--- config.mk ---
export PLATFORM = asap7
export DESIGN_NAME = cypher_seq_detector
export DESIGN_NICKNAME = d
export VERILOG_FILES = /design/src/rtl/cypher_seq_detector_pkg.sv /design/src/rtl/cypher_lock_timer.sv /design/src/rtl/cypher_seq_detector.sv
export VERILOG_INCLUDE_DIRS = /design/src /design/src/rtl
export SDC_FILE = /design/constraint.sdc
export NUM_CORES = 1
export LEC_CHECK = 0
export ABC_AREA = 1
export ABC_CLOCK_PERIOD_IN_PS = 210
export BUFFER_PORTS_ARGS = -buffer_cell BUFx2_ASAP7_75t_R
export CORE_ASPECT_RATIO = 0.5
export CORE_MARGIN = 1
export CORE_UTILIZATION = 50
export CORNER = BC
export CTS_CLUSTER_SIZE = 8
export DETAILED_ROUTE_END_ITERATION = 8
export PLACE_DENSITY = 0.76
export SKIP_CTS_REPAIR_TIMING = 1
export SLEW_MARGIN = 0
export SYNTH_ARGS = -nofsm -noshare
export SYNTH_HDL_FRONTEND = slang
export SYNTH_SLANG_ARGS = --single-unit
--- constraint.sdc ---
# times in ps, capacitances in fF
create_clock -name clk -period 210 [get_ports clk]
set_input_delay 0 -clock clk [delete_from_list [all_inputs] [get_ports clk]]
set_output_delay 0 -clock clk [all_outputs]
set_load 0.5 [all_outputs]
--- src/rtl/cypher_defs.vh ---
// Shared state encodings and the ceil-log2 helper for the cypher detector slice.
`ifndef CYPHER_DEFS_VH
`define CYPHER_DEFS_VH

`define ST_COLLECT 2'b00
`define ST_CHECK   2'b01
`define ST_LOCKED  2'b10

`define CLOG2(x) $clog2(x)

`endif

--- src/rtl/cypher_seq_detector_pkg.sv ---
// Types shared by the cypher sequence detector and its lock timer.
package cypher_seq_detector_pkg;
`include "cypher_defs.vh"

    typedef enum logic [1:0] {
        COLLECT = `ST_COLLECT,
        CHECK   = `ST_CHECK,
        LOCKED  = `ST_LOCKED
    } state_t;

endpackage

--- src/rtl/cypher_lock_timer.sv ---
// Lockout countdown: start loads LOCK_CYCLES-1, done flags the final busy cycle.
module cypher_lock_timer #(
    parameter int LOCK_CYCLES = 16
) (
    input  logic clk,
    input  logic reset_n,
    input  logic start,
    output logic busy,
    output logic done
);
    localparam int TW = (LOCK_CYCLES > 1) ? $clog2(LOCK_CYCLES) : 1;

    logic [TW-1:0] cnt;

    // NOTE: sequential state uses non-blocking assignments so every register
    // samples pre-edge values regardless of process evaluation order.
    always_ff @(posedge clk or negedge reset_n) begin
        if (!reset_n) begin
            cnt  <= '0;
            busy <= 1'b0;
        end else if (start) begin
            cnt  <= TW'(LOCK_CYCLES - 1);
            busy <= 1'b1;
        end else if (busy) begin
            if (cnt == '0) busy <= 1'b0;
            else           cnt  <= cnt - TW'(1);
        end
    end

    assign done = busy && (cnt == '0);

endmodule

--- src/rtl/cypher_seq_detector.sv ---
// Cypher sequence detector: edge-strobed symbol window compared against a programmable
// cypher, with fail counting and lockout. CYPHER_SLIDING_WINDOW_EN selects sliding mode.
`include "cypher_defs.vh"

module cypher_seq_detector
    import cypher_seq_detector_pkg::*;
#(
    parameter int SYM_W       = 4,
    parameter int CYPHER_LEN  = 4,
    parameter int MAX_FAIL    = 3,
    parameter int LOCK_CYCLES = 16
) (
    input  logic                                clk,
    input  logic                                reset_n,
    input  logic [SYM_W*CYPHER_LEN-1:0]         cypher,
    input  logic [SYM_W-1:0]                    in_sym,
    input  logic                                read,
    output logic                                match,
    output logic                                fail,
    output logic                                locked,
    output logic [1:0]                          state,
    output logic [`CLOG2(CYPHER_LEN):0]         sym_count,
    output logic [SYM_W+`CLOG2(CYPHER_LEN)-1:0] sum,
    output logic [SYM_W-1:0]                    last_sym,
    output logic [`CLOG2(MAX_FAIL):0]           fail_cnt
);
    localparam int WIN_W  = SYM_W * CYPHER_LEN;
    localparam int CNT_W  = `CLOG2(CYPHER_LEN) + 1;
    localparam int SUM_W  = SYM_W + `CLOG2(CYPHER_LEN);
    localparam int FCNT_W = `CLOG2(MAX_FAIL) + 1;

    state_t              cur, nxt;
    logic [WIN_W-1:0]    window;
    logic                read_q;
    logic                accept, frame_end;
    logic                chk_pass, chk_fail;
    logic                timer_start, timer_busy, timer_done;
    logic [FCNT_W-1:0]   fail_cnt_inc;

    assign accept       = read && !read_q && (cur == COLLECT);
    assign fail_cnt_inc = (fail_cnt == FCNT_W'(MAX_FAIL)) ? fail_cnt : fail_cnt + FCNT_W'(1);
`ifdef CYPHER_SLIDING_WINDOW_EN
    assign frame_end = accept && (sym_count >= CNT_W'(CYPHER_LEN - 1));
`else
    assign frame_end = accept && (sym_count == CNT_W'(CYPHER_LEN - 1));
`endif

    cypher_lock_timer #(.LOCK_CYCLES(LOCK_CYCLES)) u_timer (
        .clk     (clk),
        .reset_n (reset_n),
        .start   (timer_start),
        .busy    (timer_busy),
        .done    (timer_done)
    );

    always_ff @(posedge clk or negedge reset_n) begin
        if (!reset_n) cur <= COLLECT;
        else          cur <= nxt;
    end

    // NOTE: every combinational output gets a default first so no path infers a latch.
    always_comb begin
        nxt         = cur;
        chk_pass    = 1'b0;
        chk_fail    = 1'b0;
        timer_start = 1'b0;
        case (cur)
            COLLECT: if (frame_end) nxt = CHECK;
            CHECK: begin
                nxt = COLLECT;
                if (window == cypher) begin
                    chk_pass = 1'b1;
`ifndef CYPHER_SLIDING_WINDOW_EN
                end else begin
                    chk_fail = 1'b1;
                    if (fail_cnt_inc == FCNT_W'(MAX_FAIL)) begin
                        nxt         = LOCKED;
                        timer_start = 1'b1;
                    end
`endif
                end
            end
            LOCKED:  if (timer_done || !timer_busy) nxt = COLLECT;
            default: nxt = COLLECT;
        endcase
    end

    always_ff @(posedge clk or negedge reset_n) begin
        if (!reset_n) begin
            window    <= '0;
            read_q    <= 1'b0;
            sym_count <= '0;
            sum       <= '0;
            last_sym  <= '0;
            fail_cnt  <= '0;
            match     <= 1'b0;
            fail      <= 1'b0;
        end else begin
            read_q <= read;
            match  <= chk_pass;
            fail   <= chk_fail;
            if (accept) begin
                window   <= {window[WIN_W-SYM_W-1:0], in_sym};
                last_sym <= in_sym;
`ifdef CYPHER_SLIDING_WINDOW_EN
                // Once the window is full, the oldest symbol leaves the running sum.
                if (sym_count == CNT_W'(CYPHER_LEN)) begin
                    sum <= sum + SUM_W'(in_sym) - SUM_W'(window[WIN_W-1 -: SYM_W]);
                end else begin
                    sym_count <= sym_count + CNT_W'(1);
                    sum       <= (sym_count == '0) ? SUM_W'(in_sym) : sum + SUM_W'(in_sym);
                end
`else
                sym_count <= sym_count + CNT_W'(1);
                sum       <= (sym_count == '0) ? SUM_W'(in_sym) : sum + SUM_W'(in_sym);
`endif
            end
`ifndef CYPHER_SLIDING_WINDOW_EN
            if (cur == CHECK) sym_count <= '0;
`endif
            if (chk_pass)      fail_cnt <= '0;
            else if (chk_fail) fail_cnt <= fail_cnt_inc;
            if (cur == LOCKED && nxt == COLLECT) begin
                fail_cnt <= '0;
                window   <= '0;
            end
        end
    end

    assign state  = cur;
    assign locked = (cur == LOCKED);

endmodule

# --- After elaboration in Yosys (flattened, before gate mapping) ---
# Index checks and enable logic that the tools add are counted.
op_classes:
  n_addsub: 4
  n_eq_ne: 7
  muxes: 27
  reduce_logical: 17
op_table:
  columns: ["op", "count"]
  rows:
  - ["2-to-1 mux 16 bit", 2]
  - ["2-to-1 mux 3 bit", 6]
  - ["== test 16 bit", 1]
  - ["2-to-1 mux 4 bit", 3]
  - ["2-to-1 mux 1 bit", 10]
  - ["== test 3 x 2 -> 1 bit (second input constant)", 3]
  - ["2-to-1 mux 2 bit", 4]
  - ["adder 3 x 1 -> 3 bit (second input constant)", 2]
  - ["adder 6 x 4 -> 6 bit", 1]
  - ["2-to-1 mux 6 bit", 1]
  - ["one-hot mux 2 bit (3 select lines)", 1]
  - ["nonzero test 2 bit", 3]
  - ["logical AND 1 bit", 5]
  - ["zero test 2 bit", 2]
  - ["zero test 4 bit", 1]
  - ["subtractor 4 x 1 -> 4 bit (second input constant)", 1]
  - ["zero test 3 bit", 1]
  - ["nonzero test 3 bit", 1]
  - ["== test 2 x 1 -> 1 bit (second input constant)", 1]
  - ["== test 2 bit (second input constant)", 1]
  - ["zero test 1 bit", 2]
  - ["!= test 2 bit (second input constant)", 1]
  - ["AND reduction 2 bit", 1]
  - ["logical OR 1 bit", 1]
totals:
  regBits: 42
  inputBits: 23
  out_inout_bits: 21
  elab_cells: 66

# --- Logic depth before layout (Yosys ltp) ---
# Gate-level depths: netlist (run 1).
logic_depth:
  word_depth: 9
  mapped_depth: 11
  depth_no_buf: 11

# --- By module ---
# Synthesis (run 1) repeated with hierarchy kept, for this count alone.
unflattened:
  cells_unflattened: 249
  area_unflattened_um2: 35.663
by_module_without_submodules:
  columns: ["module", "instances", "cells_per_inst", "area_each_um2", "seq_area_each_um2"]
  rows:
  - ["cypher_seq_detector", 1, 217, 31.099, 14.026]
  - ["cypher_lock_timer", 1, 32, 4.564, 1.895]

# --- Worst setup path before layout (run 1) ---
# Ideal clock, no wire load.
synth_path:
  path_kind: "reg-to-reg"
  from: "register sum[0]"
  to: "register sum[3]"
  setup_ps: 14.7
  arrival_ps: 192.3
  required_time_ps: 195.3
  setup_slack_ps: 3.0
  stages_incl_launch_ff: 11
  n_path_buf: 0
  period_less_slack_ps: 207.0
  path_cell_list: "DFFASRHQNx1 INVx1 AND2x2 FAx1 INVx1 FAx1 INVx1 FAx1 OAI21x1 AO21x1 OA21x2"
synth_via:
  elab_chain_cells: 2
synth_rtl:
  columns: ["item", "line_no", "rtl"]
  rows:
  - ["start, declared", "cypher_seq_detector.sv:23", "output logic [SYM_W+`CLOG2(CYPHER_LEN)-1:0] sum,"]
  - ["start signal, assigned", "cypher_seq_detector.sv:115", "sum <= (sym_count == '0) ? SUM_W'(in_sym) : sum + SUM_W'(in_sym);"]
  - ["adder 6 x 4 -> 6 bit", "cypher_seq_detector.sv:115", null]
  - ["2-to-1 mux 6 bit", "cypher_seq_detector.sv:115", null]
# No other way between the ends.
# A chain may end at the register's enable or synchronous reset.

# --- Worst setup path after layout (run 1) ---
# Ends and elaborated chain as after synthesis.

==> results.toml, run 1 <==
[run_status]
run_status = "finished with violations"
violations = "negative hold slack, negative setup slack"

[hold_path]
min_path_type = "in -> async"

[routing]
wl_per_cell_um = 1.65
ant_nets = 0
drc = 0
dr_total_vias = 2397
viasPerCell = 6.23
wl_um = 635
drtIter0Drc = 57
firstDrtPassIters = 3

[synthesis]
seq_area_frac_synth_pct = 46.2
synth-seq-cells = 42
ys.flop_type = "DFFASRHQNx1"
ys_types = 28
syn_inst = 232
yosysWarnings = 1
yosysMostFrequentCell = "DFFASRHQNx1"
synth_area_leaders = "DFFASRHQNx1 (46%), NOR2x1 (8.6%), XOR2x2 (8.4%)"
synth_common_cells = "DFFASRHQNx1 (42), NOR2x1 (34), INVx1 (31)"
ys_async_sr_fraction_pct = 100
synth_top_area_share_pct = 46.2
syn_area_per_cell_um2 = 0.149
synth_area_um2 = 34.5
yosys.area.top_type = "DFFASRHQNx1"

[power]
power_density_nw_per_um2 = 26900
p_comb_share_pct = 46.7
p_clk_share_pct = 15.1
intPower_mw = 0.727
pwr-share-seq_pct = 38.3
vdd_drop_max_uv = 8340
p_leak_nw = 21.1
swShare_pct = 37.0
power_mw = 1.15
switching_power_mw = 0.427

[placement]
io_buffers = 43
gp_congestion = 0.503
hpwl_um = 474

[cells_and_area]
drive_above_1_share_pct = 38.8
n_antenna_cell = 0
finish.net_count = 368
syn_to_final_growth_pct = 24.5

[worst_setup_path]
crit_buf_inv = 3
worstPathCellList = "INVx1 > AND2x2 > FAx1 > INVx1 > FAx1 > INVx1 > FAx1 > OAI21x1 > AO21x1 > OA21x2"
rrSetupSlack_ps = -2
worstPathArrival_ps = 243
critical-path-slowest-cell = "DFFASRHQNx1"
critical_path_required_ps = 241
max_stage_delay_ps = 41
worstReg2RegStart = "sum[0]"
startpoint_type = "flip-flop"
r2r.worst_path.cells = 10
crit_fanout = 2
worst-setup-path-type = "reg -> reg"
regToRegEndpoint = "sum[3]"
path_delay_family = "adder cells"
end_kind = "flip-flop"

[timing]
tns_ps = -3.10
finalSetupViolCount = 2
timing.final.hold_violations = 5
slew_violations = 0
slew_headroom_pct = 59.5
min_period_over_period_pct = 101
setup_slack_ps = -2.27
fin_crit_ps = 212
fmax_mhz = 4710
worst_hold_slack_ps = -5.55
rsz0062_at_grt = "yes"
skew_ps = 2.58
tightest_slew_ps = 130

[cts]
clock_path_buffers = 2
root_buffer = "BUFx4"
h-tree-depth = 2
cts_tree = "built"
clock-sinks = 42
clock_latency_ps = 43
cts.clk_slew.worst_paths_ps = 20
cts-buffers-inserted = 5

[die]
start_util_pct = 52.1
coreArea_um2 = 66.1
die_y_um = 7.87
dieArea_um2 = 108
num_io_pins = 44
num_rows = 21
die_x_um = 13.7

[grt]
grt.total_usage_pct = 7.43
grt_pass1_vias = 2286
overflow = 0
grt_first_pass_wirelength_um = 1030
grt_max_degree = 43

[run]
maxCapViolCount = 0
[logic make-up after synthesis]
logic type / after synthesis / share of synthesized area (%)
XOR/XNOR: 19 / 8.84
other: 1 / 0.127
buffers and inverters: 42 / 6.68
adder cells (fa/ha/maj): 3 / 1.78
flip-flops: 42 / 46.2
AND/OR/NAND/NOR: 75 / 19.8
AO/OA/AOI/OAI: 50 / 16.6
[placed cells by master, fill, tap and decap left out, types with 5 or more instances in the layout]
cell,n
TIEHIx1,42
BUFx4,5
AND2x2,6
AO21x1,14
BUFx2,60
INVx1,31
DFFASRHQNx1,42
OAI21x1,10
OA21x2,8
BUFx3,9
XOR2x2,18
NOR2x1,34
OA22x2,15
NAND2x1,20
AND3x1,6
[power by group through the flow]
stage	combinational (mW)	sequential [mW]	clock (mW)
2_1_floorplan	0.416	0.444	0
3_3_place_gp	0.519	0.447	0
3_5_place_dp	0.524	0.448	0
4_1_cts	0.527	0.441	0.178
5_1_grt	0.564	0.446	0.185
6_report	0.538	0.442	0.174
[worst reg2reg max path, stage by stage, from the launching register on]
cell and delay (ps):
DFFASRHQNx1 41, INVx1 8, AND2x2 17, FAx1 14, INVx1 12, FAx1 17, INVx1 13, FAx1 35
OAI21x1 12, AO21x1 14, OA21x2 16
[sequential cells by signal, indices dropped and copies added, names as in the netlist]
| name | flops |
|---|---|
| last_sym | 4 |
| sym_count | 3 |
| fail | 1 |
| read_q | 1 |
| fail_cnt | 3 |
| u_timer.cnt | 4 |
| u_timer.busy | 1 |
| state | 2 |
| match | 1 |
| window | 16 |
| sum | 6 |
[through the flow]
stage	utilization [%]	setup slack [ps]	area, um2	instances
6_report	64.9	-2.27	42.9	385
3_3_place_gp	61.8	1.38	40.8	359
3_5_place_dp	61.8	-0.442	40.8	359
5_1_grt	64.9	-11.9	42.9	385
4_1_cts	62.9	-4.32	41.6	367
2_1_floorplan	-	3.00	36.3	273
[layout make-up]
class | count | area (um2)
Tie cell | 42 | 1.84
Fill cell | 351 | 23.2
Clock buffer | 5 | 0.510
Multi-Input combinational cell | 147 | 16.2
Timing Repair Buffer | 71 | 5.45
Clock inverter | 3 | 0.248
Inverter | 33 | 1.53
Sequential cell | 42 | 15.9
Tap cell | 42 | 1.22
[how the worst max path moves through the flow]
stage             end  depth (start not counted)  startpoint
6_report       sum[3]                         10      sum[0]
3_3_place_gp   sum[3]                         10      sum[0]
2_1_floorplan  sum[3]                         10      sum[0]
5_1_grt        sum[3]                         10      sum[0]
3_5_place_dp   sum[3]                         10      sum[0]
4_1_cts        sum[3]                         10      sum[0]
[per-layer routing]
metal,routed length [um],GRT usage [%],part of all wire [%],up-vias
M1,-,-,-,911
M2,263,16.9,41,1319
M3,295,14.8,46,137
M4,52,2.32,8.2,30
M5,24,2.41,3.8,0
M6,0,0,0,0
M7,0,0,0,-
Note: power is estimated with default switching activity, not from simulation.
==> run 2, diff against run 1 <==
- CORE_ASPECT_RATIO: 0.5 -> 1.25
- PLACE_DENSITY: 0.76 -> 0.73
==> results.toml, run 2 (synthesized netlist as in run 1, its figures left out) <==
[run_status]
run_status = "finished with violations"
violations = "negative setup slack"

[routing]
wl_per_cell_um = 1.51
drc = 0
firstDrtPassIters = 4
drtIter0Drc = 26
viasPerCell = 5.72
drt-m2-wl_um = 219
wl_m4_um = 52
wl_um = 631
dr_total_vias = 2386
ant_nets = 0
wl_m3_um = 330

[cts]
clock_latency_ps = 41
clock_path_buffers = 2
clock-sinks = 42
cts_tree = "built"
cts.clk_slew.worst_paths_ps = 30
root_buffer = "BUFx2"
h-tree-depth = 2
cts-buffers-inserted = 5

[grt]
m4_usage_pct = 2.80
overflow = 0
top_usage_layer = "M3"
grt.total_usage_pct = 7.61
m2_usage_pct = 15.5
grt_first_pass_wirelength_um = 1030
use_m3_pct = 16.3
grt_pass1_vias = 2288
grt_max_degree = 43

[timing]
skew_ps = 4.36
slew_violations = 0
tns_ps = -6.85
slew_headroom_pct = 68.0
finalSetupViolCount = 2
fin_crit_ps = 214
min_period_over_period_pct = 102
timing.final.hold_violations = 0
setup_slack_ps = -4.27
tightest_slew_ps = 102
fmax_mhz = 4670
rsz0062_at_grt = "yes"

[placement]
gp_congestion = 0.574
io_buffers = 43
hpwl_um = 451
pre_cts_slack_ps = -2.31

[hold_path]
min_path_type = "in -> reg"
hold_path.startpoint = "cypher[3]"

[cells_and_area]
reg_top3 = "window (16), sum (6)"
finish.net_count = 374
final_cell_mix = "BUFx2 (68), DFFASRHQNx1 (42), TIEHIx1 (42), NOR2x1 (34), INVx1 (31)"
n_antenna_cell = 0
syn_to_final_growth_pct = 27.6
top_register = "window"
drive_above_1_share_pct = 39.8
fin_util_pct = 64.8
largest_reg_flops = 16
final_common_cell = "BUFx2"

[worst_setup_path]
critical-path-slowest-cell = "DFFASRHQNx1"
startpoint = "sum[0]"
worstPathArrival_ps = 245
crit_buf_inv = 4
worstPathCellList = "INVx1 > AND2x2 > FAx1 > INVx1 > FAx1 > INVx1 > FAx1 > INVx1 > AND3x1 > OA21x2 > OA21x2"
worstReg2RegStart = "sum[0]"
path_delay_family = "buffers and inverters"
startpoint_type = "flip-flop"
worst-setup-path-type = "reg -> reg"
end_kind = "flip-flop"
critical_path_required_ps = 241
critPathMostFrequentCell = "INVx1"
max_stage_delay_ps = 43
crit_fanout = 2

[die]
num_rows = 34
coreArea_um2 = 67.9
die_y_um = 11.3
num_io_pins = 44
start_util_pct = 50.8
dieArea_um2 = 106
die_x_um = 9.43

[run]
maxCapViolCount = 0

[power]
power_mw = 1.14
p_leak_nw = 21.2
power_density_nw_per_um2 = 26000
vdd_drop_max_uv = 5150
## run 2: cell count changes in the layout (fill, tap and decap cells not counted)
| cell | before | now |
|---|---|---|
| BUFx2 | 60 | 68 |
| BUFx4 | 5 | 0 |
| BUFx4f | 0 | 1 |
| INVx4 | 0 | 1 |
| INVx5 | 1 | 0 |
| BUFx3 | 9 | 13 |
| INVx3 | 2 | 1 |
| BUFx6f | 2 | 1 |
## run 2: final timing paths
check	depth (start not counted)	end	slack, ps
min in group asynchronous	5	window[6]	6
min reg2reg	1	fail_cnt[1]	43
max in group asynchronous	5	window[10]	166
min	4	match	2
max reg2reg	11	sum[5]	-4
max	11	sum[5]	-4
## run 2: final cells by class
| class | count | area (um2) |
|---|---|---|
| Fill cell | 400 | 23.9 |
| Multi-Input combinational cell | 147 | 16.2 |
| Sequential cell | 42 | 15.9 |
| Timing Repair Buffer | 77 | 5.92 |
| Tap cell | 68 | 1.98 |
| Tie cell | 42 | 1.84 |
| Inverter | 33 | 1.53 |
| Clock buffer | 6 | 0.437 |
| Clock inverter | 2 | 0.160 |
## run 2: metrics by stage
step	instances	instance area (um2)	hold WS, ps
6_report	417	44.0	1.97
5_1_grt	417	44.0	0.349
4_1_cts	390	41.9	-44.1
3_5_place_dp	382	41.3	2.45
3_3_place_gp	382	41.3	2.42
2_1_floorplan	273	36.3	-16.9
## run 2: worst reg2reg max path, stage delays in order (launching register included)
cell	delay, ps
DFFASRHQNx1	43
INVx1	10
AND2x2	17
FAx1	13
INVx1	13
FAx1	14
INVx1	14
FAx1	14
INVx1	12
AND3x1	21
OA21x2	18
OA21x2	16
## run 2: power by group
group	total (mW)	internal (mW)	switching, mW
clock network	0.148	0.0444	0.103
registers	0.438	0.369	0.0693
logic	0.557	0.304	0.253
## run 2: layer usage
metal | part of all wire, % | vias up
M1 | - | 923
M2 | 35 | 1319
M3 | 52 | 114
M4 | 8.2 | 30
M5 | 4.6 | 0
M6 | 0 | 0
M7 | 0 | -
